### config.mk
export PLATFORM = asap7
export DESIGN_NAME = spmv_lane_mac_flat
export DESIGN_NICKNAME = d
export VERILOG_FILES = /design/src/rtl/spmv_pkg.sv /design/src/rtl/spmv_lane_mac_if.sv /design/src/rtl/spmv_mac_lane.sv /design/src/rtl/spmv_lane_mac.sv /design/src/flat_wrapper.sv
export SDC_FILE = /design/constraint.sdc
export NUM_CORES = 1
export LEC_CHECK = 0
export BUFFER_PORTS_ARGS = -buffer_cell BUFx2_ASAP7_75t_R
export CAP_MARGIN = 10
export CORE_ASPECT_RATIO = 0.75
export CORE_MARGIN = 1
export CORE_UTILIZATION = 45
export CORNER = TC
export CTS_CLUSTER_DIAMETER = 20
export DETAILED_ROUTE_END_ITERATION = 10
export PLACE_DENSITY = 0.62
export SETUP_SLACK_MARGIN = 30.0
export SLEW_MARGIN = 20
export SYNTH_ARGS = -nofsm -noshare
export SYNTH_HDL_FRONTEND = slang
export SYNTH_SLANG_ARGS = --single-unit
### constraint.sdc
# times in ps, capacitances in fF
create_clock -name clk -period 2200 [get_ports clk]
set_clock_uncertainty 15 [all_clocks]
set_input_delay 220 -clock clk [delete_from_list [all_inputs] [get_ports clk]]
set_output_delay 220 -clock clk [all_outputs]
set_load 2 [all_outputs]
### src/rtl/spmv_pkg.sv
// Shared definitions for the sparse accelerator's lane multiply-accumulate
// stage: default widths, the per-lane state encoding and lane slice helpers.
package spmv_pkg;

    localparam int DEF_LANES = 4;   // independent lanes
    localparam int DEF_DW    = 8;   // value/operand width (signed)
    localparam int DEF_AW    = 24;  // accumulator/result width (signed)
    localparam int DEF_LW    = 8;   // row length width

    typedef enum logic [1:0] {
        IDLE = 2'd0,
        RUN  = 2'd1,
        DONE = 2'd2
    } lane_state_e;

    // Lowest bit of lane 'lane' inside a bus packed as LANES slices of 'width'.
    function automatic int lane_lsb(input int lane, input int width);
        return lane * width;
    endfunction

endpackage

### src/rtl/spmv_lane_mac_if.sv
// Bus between the value/vector fetchers, the lane MAC stage and the result
// consumer. The sat_flag member exists only when SPMV_MAC_SATURATE_EN is
// defined.
interface spmv_lane_mac_if #(
    parameter int LANES = spmv_pkg::DEF_LANES,
    parameter int DW    = spmv_pkg::DEF_DW,
    parameter int AW    = spmv_pkg::DEF_AW,
    parameter int LW    = spmv_pkg::DEF_LW
) ();

    logic                start;
    logic [LW-1:0]       row_len;
    logic [LANES*DW-1:0] val_in;
    logic [LANES-1:0]    val_empty;
    logic [LANES-1:0]    val_read;
    logic [LANES*DW-1:0] vec_in;
    logic [LANES-1:0]    vec_empty;
    logic [LANES-1:0]    vec_read;
    logic [LANES*AW-1:0] result;
    logic [LANES-1:0]    result_valid;
    logic [LANES-1:0]    result_ready;
    logic                busy;
`ifdef SPMV_MAC_SATURATE_EN
    logic [LANES-1:0]    sat_flag;

    modport master (
        output start, row_len, val_in, val_empty, vec_in, vec_empty, result_ready,
        input  val_read, vec_read, result, result_valid, busy, sat_flag
    );

    modport slave (
        input  start, row_len, val_in, val_empty, vec_in, vec_empty, result_ready,
        output val_read, vec_read, result, result_valid, busy, sat_flag
    );
`else
    modport master (
        output start, row_len, val_in, val_empty, vec_in, vec_empty, result_ready,
        input  val_read, vec_read, result, result_valid, busy
    );

    modport slave (
        input  start, row_len, val_in, val_empty, vec_in, vec_empty, result_ready,
        output val_read, vec_read, result, result_valid, busy
    );
`endif

endinterface

### src/rtl/spmv_mac_lane.sv
// One MAC lane: pops value/operand pairs from two FWFT FIFOs, registers the
// signed product, then folds it into the accumulator one cycle later.
// SPMV_MAC_SATURATE_EN: clamp the accumulator and keep a sticky overflow bit.
module spmv_mac_lane
    import spmv_pkg::*;
#(
    parameter int DW = DEF_DW,
    parameter int AW = DEF_AW,
    parameter int LW = DEF_LW
) (
    input  logic          clk,
    input  logic          rst,
    input  logic          start_go,
    input  logic [LW-1:0] row_len,
    input  logic [DW-1:0] val,
    input  logic          val_empty,
    input  logic [DW-1:0] vec,
    input  logic          vec_empty,
    output logic          rd,
    output logic [AW-1:0] result,
    output logic          result_valid,
    input  logic          result_ready,
`ifdef SPMV_MAC_SATURATE_EN
    output logic          sat_flag,
`endif
    output logic          busy
);

    localparam int PW = 2 * DW;

    lane_state_e state_reg, state_next;
    logic [LW-1:0] cnt_reg, cnt_next;
    logic [PW-1:0] p_reg, p_next;
    logic          p_valid_reg, p_valid_next;
    logic [AW-1:0] acc_reg, acc_next;

    logic signed [DW-1:0] val_s, vec_s;
    logic signed [PW-1:0] prod;
    logic [AW-1:0]        p_ext;
    logic [AW-1:0]        acc_add;

    assign val_s = val;
    assign vec_s = vec;
    assign prod  = val_s * vec_s;
    assign p_ext = {{(AW-PW){p_reg[PW-1]}}, p_reg};

`ifdef SPMV_MAC_SATURATE_EN
    logic          sat_reg, sat_next;
    logic [AW:0]   sum_wide;
    logic          ovf;

    // One guard bit exposes overflow; clamp towards the sign of the true sum.
    assign sum_wide = {acc_reg[AW-1], acc_reg} + {p_ext[AW-1], p_ext};
    assign ovf      = sum_wide[AW] ^ sum_wide[AW-1];
    assign acc_add  = !ovf ? sum_wide[AW-1:0] :
                      (sum_wide[AW] ? {1'b1, {(AW-1){1'b0}}} : {1'b0, {(AW-1){1'b1}}});
    assign sat_flag = sat_reg;
`else
    assign acc_add  = acc_reg + p_ext;
`endif

    assign result       = acc_reg;
    assign result_valid = (state_reg == DONE);
    assign busy         = (state_reg != IDLE);

    // Next-state, pop strobe and datapath updates for the lane.
    always_comb begin
        state_next   = state_reg;
        cnt_next     = cnt_reg;
        p_next       = p_reg;
        p_valid_next = p_valid_reg;
        acc_next     = acc_reg;
        rd           = 1'b0;
`ifdef SPMV_MAC_SATURATE_EN
        sat_next     = sat_reg;
`endif
        case (state_reg)
            IDLE: begin
                if (start_go) begin
                    cnt_next     = row_len;
                    acc_next     = '0;
                    p_valid_next = 1'b0;
`ifdef SPMV_MAC_SATURATE_EN
                    sat_next     = 1'b0;
`endif
                    state_next   = (row_len == '0) ? DONE : RUN;
                end
            end
            RUN: begin
                rd = (cnt_reg != '0) && !val_empty && !vec_empty;
                if (p_valid_reg) begin
                    acc_next = acc_add;
`ifdef SPMV_MAC_SATURATE_EN
                    if (ovf) begin
                        sat_next = 1'b1;
                    end
`endif
                end
                if (rd) begin
                    p_next       = prod;
                    p_valid_next = 1'b1;
                    cnt_next     = cnt_reg - LW'(1);
                end else begin
                    p_valid_next = 1'b0;
                end
                // The last product is being folded in and nothing is left to read.
                if (p_valid_reg && (cnt_reg == '0)) begin
                    state_next = DONE;
                end
            end
            DONE: begin
                if (result_ready) begin
                    state_next = IDLE;
                end
            end
            default: state_next = IDLE;
        endcase
    end

    // Lane state registers; reset may arrive at any point of a row.
    always_ff @(posedge clk or negedge rst) begin
        if (!rst) begin
            state_reg   <= IDLE;
            cnt_reg     <= '0;
            p_reg       <= '0;
            p_valid_reg <= 1'b0;
            acc_reg     <= '0;
`ifdef SPMV_MAC_SATURATE_EN
            sat_reg     <= 1'b0;
`endif
        end else begin
            state_reg   <= state_next;
            cnt_reg     <= cnt_next;
            p_reg       <= p_next;
            p_valid_reg <= p_valid_next;
            acc_reg     <= acc_next;
`ifdef SPMV_MAC_SATURATE_EN
            sat_reg     <= sat_next;
`endif
        end
    end

endmodule

### src/rtl/spmv_lane_mac.sv
// Four-lane MAC stage behind the value fetcher. Lanes share start/row_len
// but run independently; busy is the OR of all lanes being out of IDLE.
// SPMV_MAC_SATURATE_EN: saturating accumulators plus a per-lane sat_flag.
module spmv_lane_mac
    import spmv_pkg::*;
#(
    parameter int LANES = DEF_LANES,
    parameter int DW    = DEF_DW,
    parameter int AW    = DEF_AW,
    parameter int LW    = DEF_LW
) (
    input  logic            clk,
    input  logic            rst,
    spmv_lane_mac_if.slave  bus
);

    logic [LANES-1:0]    lane_rd;
    logic [LANES-1:0]    lane_valid;
    logic [LANES-1:0]    lane_busy;
    logic [LANES*AW-1:0] res_pack;
    logic                start_go;
`ifdef SPMV_MAC_SATURATE_EN
    logic [LANES-1:0]    lane_sat;
`endif

    // A start seen while any lane is still active is dropped for every lane.
    assign start_go = bus.start && !(|lane_busy);

    generate
        for (genvar gi = 0; gi < LANES; gi++) begin : g_lane
            spmv_mac_lane #(
                .DW (DW),
                .AW (AW),
                .LW (LW)
            ) u_lane (
                .clk          (clk),
                .rst          (rst),
                .start_go     (start_go),
                .row_len      (bus.row_len),
                .val          (bus.val_in[lane_lsb(gi, DW) +: DW]),
                .val_empty    (bus.val_empty[gi]),
                .vec          (bus.vec_in[lane_lsb(gi, DW) +: DW]),
                .vec_empty    (bus.vec_empty[gi]),
                .rd           (lane_rd[gi]),
                .result       (res_pack[lane_lsb(gi, AW) +: AW]),
                .result_valid (lane_valid[gi]),
                .result_ready (bus.result_ready[gi]),
`ifdef SPMV_MAC_SATURATE_EN
                .sat_flag     (lane_sat[gi]),
`endif
                .busy         (lane_busy[gi])
            );
        end
    endgenerate

    // Value and operand FIFOs of a lane are always popped together.
    assign bus.val_read     = lane_rd;
    assign bus.vec_read     = lane_rd;
    assign bus.result       = res_pack;
    assign bus.result_valid = lane_valid;
    assign bus.busy         = |lane_busy;
`ifdef SPMV_MAC_SATURATE_EN
    assign bus.sat_flag     = lane_sat;
`endif

endmodule
### src/flat_wrapper.sv
// flat-port wrapper written by rule: the top's interface ports become plain ports
module spmv_lane_mac_flat import spmv_pkg::*;
#(
    parameter int LANES = DEF_LANES,
    parameter int DW    = DEF_DW,
    parameter int AW    = DEF_AW,
    parameter int LW    = DEF_LW
)
  (clk, rst, bus_start, bus_row_len, bus_val_in, bus_val_empty, bus_vec_in, bus_vec_empty, bus_result_ready, bus_val_read, bus_vec_read, bus_result, bus_result_valid, bus_busy);
  spmv_lane_mac_if #(.LANES(LANES), .DW(DW), .AW(AW), .LW(LW)) bus_i ();
  input  logic clk;
  input  logic rst;
  input wire logic [$bits(bus_i.start)-1:0] bus_start;
  input wire logic [$bits(bus_i.row_len)-1:0] bus_row_len;
  input wire logic [$bits(bus_i.val_in)-1:0] bus_val_in;
  input wire logic [$bits(bus_i.val_empty)-1:0] bus_val_empty;
  input wire logic [$bits(bus_i.vec_in)-1:0] bus_vec_in;
  input wire logic [$bits(bus_i.vec_empty)-1:0] bus_vec_empty;
  input wire logic [$bits(bus_i.result_ready)-1:0] bus_result_ready;
  output wire logic [$bits(bus_i.val_read)-1:0] bus_val_read;
  output wire logic [$bits(bus_i.vec_read)-1:0] bus_vec_read;
  output wire logic [$bits(bus_i.result)-1:0] bus_result;
  output wire logic [$bits(bus_i.result_valid)-1:0] bus_result_valid;
  output wire logic [$bits(bus_i.busy)-1:0] bus_busy;
  assign bus_i.start = bus_start;
  assign bus_i.row_len = bus_row_len;
  assign bus_i.val_in = bus_val_in;
  assign bus_i.val_empty = bus_val_empty;
  assign bus_i.vec_in = bus_vec_in;
  assign bus_i.vec_empty = bus_vec_empty;
  assign bus_i.result_ready = bus_result_ready;
  assign bus_val_read = bus_i.val_read;
  assign bus_vec_read = bus_i.vec_read;
  assign bus_result = bus_i.result;
  assign bus_result_valid = bus_i.result_valid;
  assign bus_busy = bus_i.busy;
  spmv_lane_mac #(.LANES(LANES), .DW(DW), .AW(AW), .LW(LW)) u_core (.clk(clk), .rst(rst), .bus(bus_i));
endmodule
==> impl_metrics.py, run 1 <==
metrics = {
    "clock_network": {
        "clockRootBuffer": "BUFx8",
        "postCtsSetupRepairBufs": 0,
        "clockBufferDepth": 3,
        "cts_resized": 0,
        "ctsHtreeMaxLevel": 1,
        "clkLatencyLatePin_ps": 83,
        "cts_tree": "built",
        "clock_sinks": 204,
        "cts.hold.buffers_added": 0,
        "clk_transition_reported_paths_ps": 16,
        "numCtsBuffers": 14,
    },
    "routing": {
        "dr_wl_m3_mm": 3.18,
        "wirelength_mm": 6.63,
        "detail_route.wirelength.m2_mm": 2.70,
        "m4WireLength_um": 559,
        "routed_via_density": 7.41,
        "final_antenna_violating_net_count": 0,
        "drt_pre_antenna_iters": 4,
        "route.detailed.drc": 0,
        "route.detailed.wl_per_inst_um": 2.15,
        "detailedRoute.firstIterationViolations": 469,
        "vias": 22895,
    },
    "timing": {
        "setup_slack_ps": 1372,
        "hold_slack_ps": 41.9,
        "count_of_pins_over_their_slew_limit": 0,
        "period_needed_ps": 828,
        "final-hold-violation-count": 0,
        "final-setup-viol-count": 0,
        "worst-slew-pin-transition_ps": 237,
        "fin_setup_tns_ps": 0,
        "post-route-period-util": 0.376,
        "max_clock_freq_ghz": 1.21,
        "slew_headroom": 0.261,
        "setup_repair_after_global_routing_missed_its_margin": "false",
    },
    "worst_setup_path": {
        "max_stage_delay_ps": 72,
        "standard_cell_with_the_maximum_stage_delay_on_the_critical_path": "FAx1",
        "critical_path_class": "input pin to flip-flop",
        "worst-path-max-fanout": 14,
        "reg2regPathDepth": 22,
        "worstSetupEndpointType": "flip-flop",
        "crit_path_most_repeated_cell": "MAJx2",
        "critical_path_cell_count": 19,
        "cp_cell_sequence": "BUFx2, AND2x2, AND3x1, FAx1, XOR2x2, FAx1, NOR2x1, FAx1, INVx1, FAx1, MAJx2, MAJx2, MAJx2, MAJx2, MAJx2, MAJx2, MAJx2, OR2x2, AO32x1",
        "setup.worst_path.start_class": "input pin",
        "timing.reg2reg.setup_slack_ps": 1424,
        "crit-reg2reg-launch": "u_core.g_lane[0].u_lane.p_reg[0]",
        "worstPathArrival_ps": 885,
        "cp.required_ps": 2257,
        "cpLargestDelayFamily": "adder cells",
        "r2r-end": "u_core.g_lane[0].u_lane.result[18]",
        "critical_path_buf_inv_count": 2,
    },
    "final_layout": {
        "post_layout_nonfiller_instances": 3089,
        "count_of_filler_cells_inserted_in_the_layout": 3863,
        "multiInputGateArea_um2": 223,
        "largest_register_ff_count": 96,
        "seqCellArea_um2": 77.3,
        "area_growth_pct": 7.17,
        "nets": 3153,
        "final_layout_size_suffix_gt1_frac": 0.361,
        "num_antenna_cells": 0,
    },
    "pwr": {
        "power_density_nw_per_um2": 1980,
        "swShare": 0.404,
        "power.total_mw": 0.699,
        "power_frac_seq": 0.196,
        "cellLeakagePower_nw": 265,
        "power.switching_mw": 0.283,
        "intPower_mw": 0.416,
        "clkPwrFrac": 0.125,
        "comb_power_share": 0.679,
        "worst_ir_drop_vdd_mv": 0.896,
    },
    "synth": {
        "netlist_top_cells_area": "DFFASRHQNx1, FAx1, XNOR2x2",
        "postSynthCellCount": 2604,
        "synthDominantAreaCellType": "DFFASRHQNx1",
        "sequential_fraction_of_the_synthesis_area": 0.234,
        "synth-main-ff-cell": "DFFASRHQNx1",
        "async_reset_ff_frac": 1.00,
        "synth.avg_cell_area_um2": 0.127,
        "synth_common_cells": "INVx1, AND2x2, DFFASRHQNx1",
        "yosysTopAreaCellShare": 0.234,
        "synth.most_common_cell": "INVx1",
        "post_synth_num_cell_types": 47,
        "syn_area_um2": 330,
        "flop_and_latch_count_out_of_synthesis": 204,
        "synth-warning-count": 1,
    },
    "place": {
        "hpwlAfterDp_mm": 5.13,
        "port-buffer-count": 195,
        "gp_congestion": 0.580,
        "dp.cells": 3065,
        "pre_cts_ws_ps": 1288,
    },
    "floorplanning": {
        "initial_utilization": 0.455,
        "floorplan.die.width_um": 33.3,
        "coreArea_um2": 725,
        "std_cell_rows": 86,
        "floorplan.io_pins": 196,
        "die_height_um": 25.5,
        "fp.dieArea_um2": 847,
    },
    "worst_hold_path": {
        "hold_start": "u_core.g_lane[0].u_lane.result[23]",
        "hold_path_end": "u_core.g_lane[0].u_lane.result[23]",
        "timing.hold.worst.class": "flip-flop to flip-flop",
        "whs_path_depth": 1,
    },
    "run": {
        "max_cap_viol_count": 0,
    },
    "grt": {
        "groute.usage.overall": 0.0933,
        "grt_first_pass_wirelength_mm": 10.7,
        "grt_overflow_total": 0,
        "number_of_global_route_vias_before_repair": 21364,
        "grt_max_degree": 105,
    },
    "outcome": {
        "outcome": "complete, no violations",
    },
}
[final cells by class]
type	instances	share of cell area
inverter	405	0.0502
tie	204	0.0252
multi-input combinational	1834	0.630
clock inverter	4	0.000866
sequential	204	0.219
tap	216	0.0178
timing repair buffer	203	0.0435
clock buffer	19	0.0136
[layout by cell type, fill, tap and decap left out, types with 69 or more instances in the layout]
cell type,synthesis,layout
OAI21x1,87,87
XNOR2x2,173,173
AND3x1,93,93
BUFx2,149,197
NOR2x1,73,73
OA21x2,107,107
AND2x2,259,259
FAx1,200,200
TIEHIx1,1,204
MAJx2,109,109
NAND2x1,152,152
INVx1,403,403
AO21x1,138,138
DFFASRHQNx1,204,204
XOR2x2,69,69
[worst max-delay path by stage]
| stage | slack [ps] | end | start |
|---|---|---|---|
| final | 1372 | u_core.g_lane[3].u_lane.p_reg[15] | bus_vec_in[25] |
| after global routing | 1344 | u_core.g_lane[3].u_lane.p_reg[15] | bus_vec_in[24] |
| after CTS | 1372 | u_core.g_lane[3].u_lane.p_reg[15] | bus_vec_in[25] |
| after detailed placement | 1288 | u_core.g_lane[3].u_lane.p_reg[15] | bus_vec_in[25] |
| after global placement | 1295 | u_core.g_lane[3].u_lane.p_reg[15] | bus_vec_in[24] |
| after floorplan | 1307 | u_core.g_lane[3].u_lane.p_reg[15] | bus_vec_in[24] |
[power by group through the flow]
stage,Clock [mW],Combinational [mW],Sequential (mW)
4_1_cts,0.0890,0.477,0.137
5_1_grt,0.0924,0.497,0.139
6_report,0.0874,0.475,0.137
3_3_place_gp,0,0.471,0.139
2_1_floorplan,0,0.449,0.129
3_5_place_dp,0,0.476,0.139
[per-stage QoR]
stage	instance area, µm²	util
3_3_place_gp	348	0.480
6_report	354	0.488
2_1_floorplan	339	-
4_1_cts	353	0.487
3_5_place_dp	348	0.480
5_1_grt	354	0.488
[metal layers]
layer,global-route usage,vias to the layer above,share of wire
M6,0,0,0
M5,0.0159,0,0.028
M7,0,-,0
M1,-,8309,-
M2,0.236,13297,0.41
M3,0.184,1136,0.48
M4,0.0195,153,0.084
[logic make-up after synthesis]
family | count (synthesis) | synth area share
flops | 204 | 0.234
buf+inv | 565 | 0.0902
compound gates | 509 | 0.178
fa+ha+maj | 309 | 0.167
xor+xnor | 246 | 0.120
simple gates | 770 | 0.211
other cells | 1 | 0.000133
(Power assumes the default switching activity.)
==> run 2: changes to the inputs <==
PLACE_DENSITY = 0.64   (was 0.62)
clock period = 680 ps   (was 2200 ps; I/O delays follow)
==> run 2 against run 1 <==
Compared with the run above: via count is 5.3% higher; the run now ends with negative setup slack unresolved; largest power group unchanged; final cell count is 8.4% higher; utilization is 3.7 points higher; largest cell class unchanged; die area stayed put; critical path type is now flip-flop to flip-flop; critical path depth is 3 higher; power grew to 3.5 times the previous value; register-to-register slack worse by 1400 ps; sequential power grew to 3.2 times the previous value.
==> impl_metrics.py, run 2 (synthesized netlist as in run 1, its figures left out) <==
metrics = {
    "worst_setup_path": {
        "standard_cell_with_the_maximum_stage_delay_on_the_critical_path": "DFFASRHQNx1",
        "critical_path_class": "flip-flop to flip-flop",
        "setup.worst_path.start_class": "flip-flop",
        "critical_path_buf_inv_count": 3,
        "max_stage_delay_ps": 66,
        "cp.required_ps": 741,
        "crit_path_most_repeated_cell": "MAJx2",
        "worstSetupEndpointType": "flip-flop",
        "cpLargestDelayFamily": "adder cells",
        "worstPathArrival_ps": 766,
        "cp_cell_sequence": "OR2x2, FAx1, INVx1, FAx1, INVx1, MAJx2, MAJx2, MAJx2, MAJx2, FAx1, FAx1, INVx1, FAx1, MAJx2, MAJx2, MAJx2, OA21x2, MAJx2, OR5x1, AND3x1, OR3x1, OA21x2",
        "worst-path-max-fanout": 3,
    },
    "floorplanning": {
        "coreArea_um2": 725,
        "fp.dieArea_um2": 847,
        "floorplan.die.width_um": 33.3,
        "initial_utilization": 0.455,
        "std_cell_rows": 86,
        "die_height_um": 25.5,
        "floorplan.io_pins": 196,
    },
    "final_layout": {
        "seqCellArea_um2": 77.3,
        "largest_register_ff_count": 96,
        "num_antenna_cells": 0,
        "multiInputGateArea_um2": 226,
        "post_layout_nonfiller_instances": 3347,
        "count_of_filler_cells_inserted_in_the_layout": 3807,
        "area_growth_pct": 15.4,
        "final_core_util": 0.525,
        "commonest_non_fill_non_tap_cell_in_the_layout": "INVx1",
        "layout_common_cells": "INVx1, BUFx3, AND2x2",
        "final_layout_size_suffix_gt1_frac": 0.419,
        "nets": 3410,
    },
    "clock_network": {
        "cts_tree": "built",
        "clockBufferDepth": 3,
        "clk_transition_reported_paths_ps": 17,
        "numCtsBuffers": 14,
        "clkLatencyLatePin_ps": 84,
        "clock_sinks": 204,
        "ctsHtreeMaxLevel": 1,
        "clockRootBuffer": "BUFx8",
    },
    "place": {
        "port-buffer-count": 195,
        "hpwlAfterDp_mm": 5.54,
        "gp_congestion": 0.600,
        "dp.cells": 3289,
    },
    "routing": {
        "route.detailed.drc": 0,
        "vias": 24104,
        "route.detailed.wl_per_inst_um": 2.06,
        "routed_via_density": 7.20,
        "wirelength_mm": 6.90,
        "final_antenna_violating_net_count": 0,
        "detailedRoute.firstIterationViolations": 494,
        "drt_pre_antenna_iters": 4,
    },
    "timing": {
        "worst-slew-pin-transition_ps": 236,
        "post-route-period-util": 1.04,
        "setup_repair_after_global_routing_missed_its_margin": "true",
        "period_needed_ps": 705,
        "max_clock_freq_ghz": 1.42,
        "slew_headroom": 0.261,
        "count_of_pins_over_their_slew_limit": 0,
        "setup_slack_ps": -25.4,
        "final-hold-violation-count": 0,
        "final-setup-viol-count": 9,
    },
    "outcome": {
        "failed_checks": "negative setup slack",
        "outcome": "finished with violations",
    },
    "pwr": {
        "cellLeakagePower_nw": 303,
        "power.total_mw": 2.47,
        "power_density_nw_per_um2": 6500,
        "worst_ir_drop_vdd_mv": 2.88,
    },
    "grt": {
        "number_of_global_route_vias_before_repair": 22579,
        "grt_first_pass_wirelength_mm": 11.2,
        "grt_overflow_total": 0,
        "grt_max_degree": 129,
        "groute.usage.overall": 0.0979,
    },
    "worst_hold_path": {
        "timing.hold.worst.class": "input pin to flip-flop",
    },
    "run": {
        "max_cap_viol_count": 0,
    },
}
## run 2: changes by cell type in the layout (fill, tap and decap cells not counted), sizes merged
| cell | delta |
|---|---|
| BUF | +258 |
## run 2: area by class of cell
cell class / count / share of cell area
clock inverters: 4 / 0.00111
inverters: 405 / 0.0469
well taps: 216 / 0.0165
clock buffers: 20 / 0.0136
multi-input cells: 1834 / 0.594
repair buffers: 460 / 0.101
tie cells: 204 / 0.0234
flip-flops and latches: 204 / 0.203
## run 2: through the flow
stage	area, µm²	hold slack [ps]	setup TNS (ps)	setup WS, ps
global placement	372	41.2	-403	-34.8
CTS	379	1.21	-184	-31.2
floorplan	349	31.8	-114	-27.9
global route	381	1.36	-340	-50.1
finish	381	5.11	-128	-25.4
detailed placement	372	42.6	-504	-36.5
## run 2: final timing paths
| kind | cells past startpoint | slack [ps] | startpoint | endpoint |
|---|---|---|---|---|
| setup / recovery | 22 | -25 | u_core.g_lane[0].u_lane.result[0] | u_core.g_lane[0].u_lane.result[18] |
| hold / removal | 3 | 5 | bus_row_len[6] | u_core.g_lane[1].u_lane.cnt_reg[6] |
| setup reg to reg | 22 | -25 | u_core.g_lane[0].u_lane.result[0] | u_core.g_lane[0].u_lane.result[18] |
| hold reg to reg | 1 | 42 | u_core.g_lane[0].u_lane.result[23] | u_core.g_lane[0].u_lane.result[23] |
| max in group asynchronous | 4 | 500 | rst | u_core.g_lane[1].u_lane.p_reg[12] |
| min in group asynchronous | 3 | 11 | rst | u_core.g_lane[0].u_lane.result[11] |
## run 2: worst reg2reg max path, stage delays in order (launching register included)
cell	delay (ps)
DFFASRHQNx1	66
OR2x2	33
FAx1	24
INVx1	19
FAx1	29
INVx1	16
MAJx2	30
MAJx2	29
MAJx2	29
MAJx2	30
FAx1	29
FAx1	33
INVx1	21
FAx1	26
MAJx2	35
MAJx2	30
MAJx2	31
OA21x2	27
MAJx2	32
OR5x1	46
AND3x1	21
OR3x1	29
OA21x2	18
## run 2: repair_timing
item,in CTS,in global routing
resized for setup,4,2
hold buffers,7,0
cloned,0,0
endpoints found under the hold margin,80,0
setup buffers,8,17
setup endpoints to repair,17,34
pin swaps,20,28
## run 2: power by group
group          leakage, nW  switching [mW]  total, mW  internal (mW)
Sequential            35.1          0.0886      0.443          0.355
Combinational          259           0.732       1.73          0.997
Clock                 8.48           0.138      0.300          0.162
Total                  303           0.959       2.47           1.51
## run 2: metal layers
layer / GRT usage / vias up / routed length [µm]
M7: 0 / - / 0
M6: 0 / 0 / 0
M5: 0.0116 / 0 / 148
M4: 0.0182 / 148 / 606
M3: 0.194 / 1266 / 3320
M2: 0.253 / 13864 / 2820
M1: - / 8826 / -
==> run 3: changes to the inputs <==
PLACE_DENSITY = 0.62   (was 0.64)
clock period = 820 ps   (was 680 ps; I/O delays follow)
==> run 3 against run 2 <==
Compared with the run above: hold slack better by 2.6 ps; combinational power decreased by 26%; clock power fell by 13%; the flow finishes with violations (max-slew violations); sequential power is 17% lower; final area down 6.8%; die area did not move; worst setup slack better by 81 ps; critical path type unchanged; largest power group unchanged; maximum frequency fell by 7.7%; critical path depth stayed put; largest cell class unchanged; sequential cell count unchanged.
==> impl_metrics.py, run 3 (synthesized netlist as in run 1, its figures left out) <==
metrics = {
    "routing": {
        "wirelength_mm": 6.60,
        "route.detailed.drc": 0,
        "detailedRoute.firstIterationViolations": 386,
        "drt_pre_antenna_iters": 4,
        "route.detailed.wl_per_inst_um": 2.13,
        "routed_via_density": 7.38,
        "vias": 22839,
        "final_antenna_violating_net_count": 0,
    },
    "timing": {
        "worst-slew-pin-transition_ps": 414,
        "final-setup-viol-count": 0,
        "fin_setup_tns_ps": 0,
        "max_clock_freq_ghz": 1.31,
        "final-hold-violation-count": 0,
        "post-route-period-util": 0.932,
        "setup_slack_ps": 55.4,
        "count_of_pins_over_their_slew_limit": 74,
        "setup_repair_after_global_routing_missed_its_margin": "false",
        "period_needed_ps": 765,
        "slew_headroom": -0.293,
    },
    "worst_hold_path": {
        "timing.hold.worst.class": "input pin to flip-flop",
        "hold_start": "bus_result_ready[2]",
        "hold_path_end": "u_core.g_lane[2].u_lane.state_reg[1]",
        "whs_path_depth": 3,
    },
    "clock_network": {
        "clock_sinks": 204,
        "cts_tree": "built",
        "clockRootBuffer": "BUFx8",
        "numCtsBuffers": 15,
        "clockBufferDepth": 3,
        "ctsHtreeMaxLevel": 1,
        "clkLatencyLatePin_ps": 86,
        "postCtsSetupRepairBufs": 0,
        "cts_resized": 0,
        "clk_transition_reported_paths_ps": 17,
    },
    "place": {
        "hpwlAfterDp_mm": 5.11,
        "port-buffer-count": 195,
        "dp.cells": 3066,
        "pre_cts_ws_ps": 47.3,
        "gp_congestion": 0.586,
    },
    "outcome": {
        "outcome": "finished with violations",
        "failed_checks": "max-slew violations",
    },
    "worst_setup_path": {
        "critical_path_class": "flip-flop to flip-flop",
        "worstSetupEndpointType": "flip-flop",
        "crit-reg2reg-launch": "u_core.g_lane[0].u_lane.p_reg[0]",
        "timing.reg2reg.setup_slack_ps": 55,
        "worst-path-max-fanout": 4,
        "reg2regPathDepth": 22,
        "worstPathArrival_ps": 828,
        "setup.worst_path.start_class": "flip-flop",
        "r2r-end": "u_core.g_lane[0].u_lane.result[18]",
        "cp.required_ps": 884,
    },
    "final_layout": {
        "num_antenna_cells": 0,
        "largest_register_ff_count": 96,
        "layout_common_cells": "INVx1, AND2x2, DFFASRHQNx1, TIEHIx1, FAx1",
        "post_layout_nonfiller_instances": 3095,
        "multiInputGateArea_um2": 223,
        "nets": 3157,
        "seqCellArea_um2": 77.3,
        "final_layout_size_suffix_gt1_frac": 0.363,
        "final_core_util": 0.489,
        "count_of_filler_cells_inserted_in_the_layout": 3782,
        "commonest_non_fill_non_tap_cell_in_the_layout": "INVx1",
        "area_growth_pct": 7.51,
    },
    "grt": {
        "number_of_global_route_vias_before_repair": 21335,
        "grt_max_degree": 141,
        "grt_overflow_total": 0,
        "grt_first_pass_wirelength_mm": 10.7,
        "groute.usage.overall": 0.0933,
    },
    "floorplanning": {
        "coreArea_um2": 725,
        "fp.dieArea_um2": 847,
        "floorplan.die.width_um": 33.3,
        "die_height_um": 25.5,
        "std_cell_rows": 86,
        "floorplan.io_pins": 196,
        "initial_utilization": 0.455,
    },
    "pwr": {
        "worst_ir_drop_vdd_mv": 2.60,
        "cellLeakagePower_nw": 267,
        "power_density_nw_per_um2": 5370,
    },
    "run": {
        "max_cap_viol_count": 0,
    },
}
[run 3: repair_timing]
| action | 4_1_cts | 5_1_grt |
|---|---|---|
| hold buffers | 1 | 0 |
| hold endpoints to repair | 46 | 0 |
| setup endpoints to repair | 0 | 1 |
[run 3: final cells by class]
type / count / share of cell area
clock inverters: 4 / 0.00189
flip-flops and latches: 204 / 0.218
inverters: 405 / 0.0500
repair buffers: 206 / 0.0436
tie cells: 204 / 0.0252
multi-input cells: 1834 / 0.628
clock buffers: 22 / 0.0155
well taps: 216 / 0.0178
[run 3: worst max-delay path, cell delays in order, from the launching register on]
cell	delay, ps
DFFASRHQNx1	72
OR2x2	35
FAx1	23
INVx1	20
FAx1	41
INVx1	20
MAJx2	32
MAJx2	28
MAJx2	28
MAJx2	31
FAx1	34
FAx1	38
INVx1	26
FAx1	31
MAJx2	35
MAJx2	31
MAJx2	31
OA21x2	28
MAJx2	33
OR5x1	55
AND3x1	21
OR3x1	29
OA21x2	18
[run 3: worst max path at each step]
stage | start | to | slack, ps
after global routing | u_core.g_lane[0].u_lane.p_reg[0] | u_core.g_lane[0].u_lane.result[18] | 34
final | u_core.g_lane[0].u_lane.p_reg[0] | u_core.g_lane[0].u_lane.result[18] | 55
after global placement | bus_vec_in[24] | u_core.g_lane[3].u_lane.p_reg[15] | 50
after CTS | u_core.g_lane[0].u_lane.p_reg[0] | u_core.g_lane[0].u_lane.result[18] | 57
after floorplan | bus_vec_in[24] | u_core.g_lane[3].u_lane.p_reg[15] | 65
after detailed placement | bus_vec_in[24] | u_core.g_lane[3].u_lane.p_reg[15] | 47
[run 3: layer usage]
layer | track usage | routed length (µm)
M2 | 0.237 | 2670
M3 | 0.185 | 3190
M4 | 0.0185 | 566
M5 | 0.0138 | 169
M6 | 0 | 0
M7 | 0 | 0
[run 3: through the flow]
| stage | power (mW) | hold slack [ps] | area, µm² |
|---|---|---|---|
| after floorplan | 1.55 | 39.8 | 339 |
| after global placement | 1.64 | 41.6 | 348 |
| after detailed placement | 1.65 | 42.0 | 348 |
| after CTS | 1.92 | 3.30 | 354 |
| after global routing | 1.98 | 4.01 | 355 |
| final | 1.91 | 7.72 | 355 |
[run 3: power breakdown]
| part | switching, mW | internal [mW] | total (mW) |
|---|---|---|---|
| Clock | 0.118 | 0.143 | 0.260 |
| Sequential | 0.0732 | 0.295 | 0.368 |
| Combinational | 0.574 | 0.702 | 1.28 |
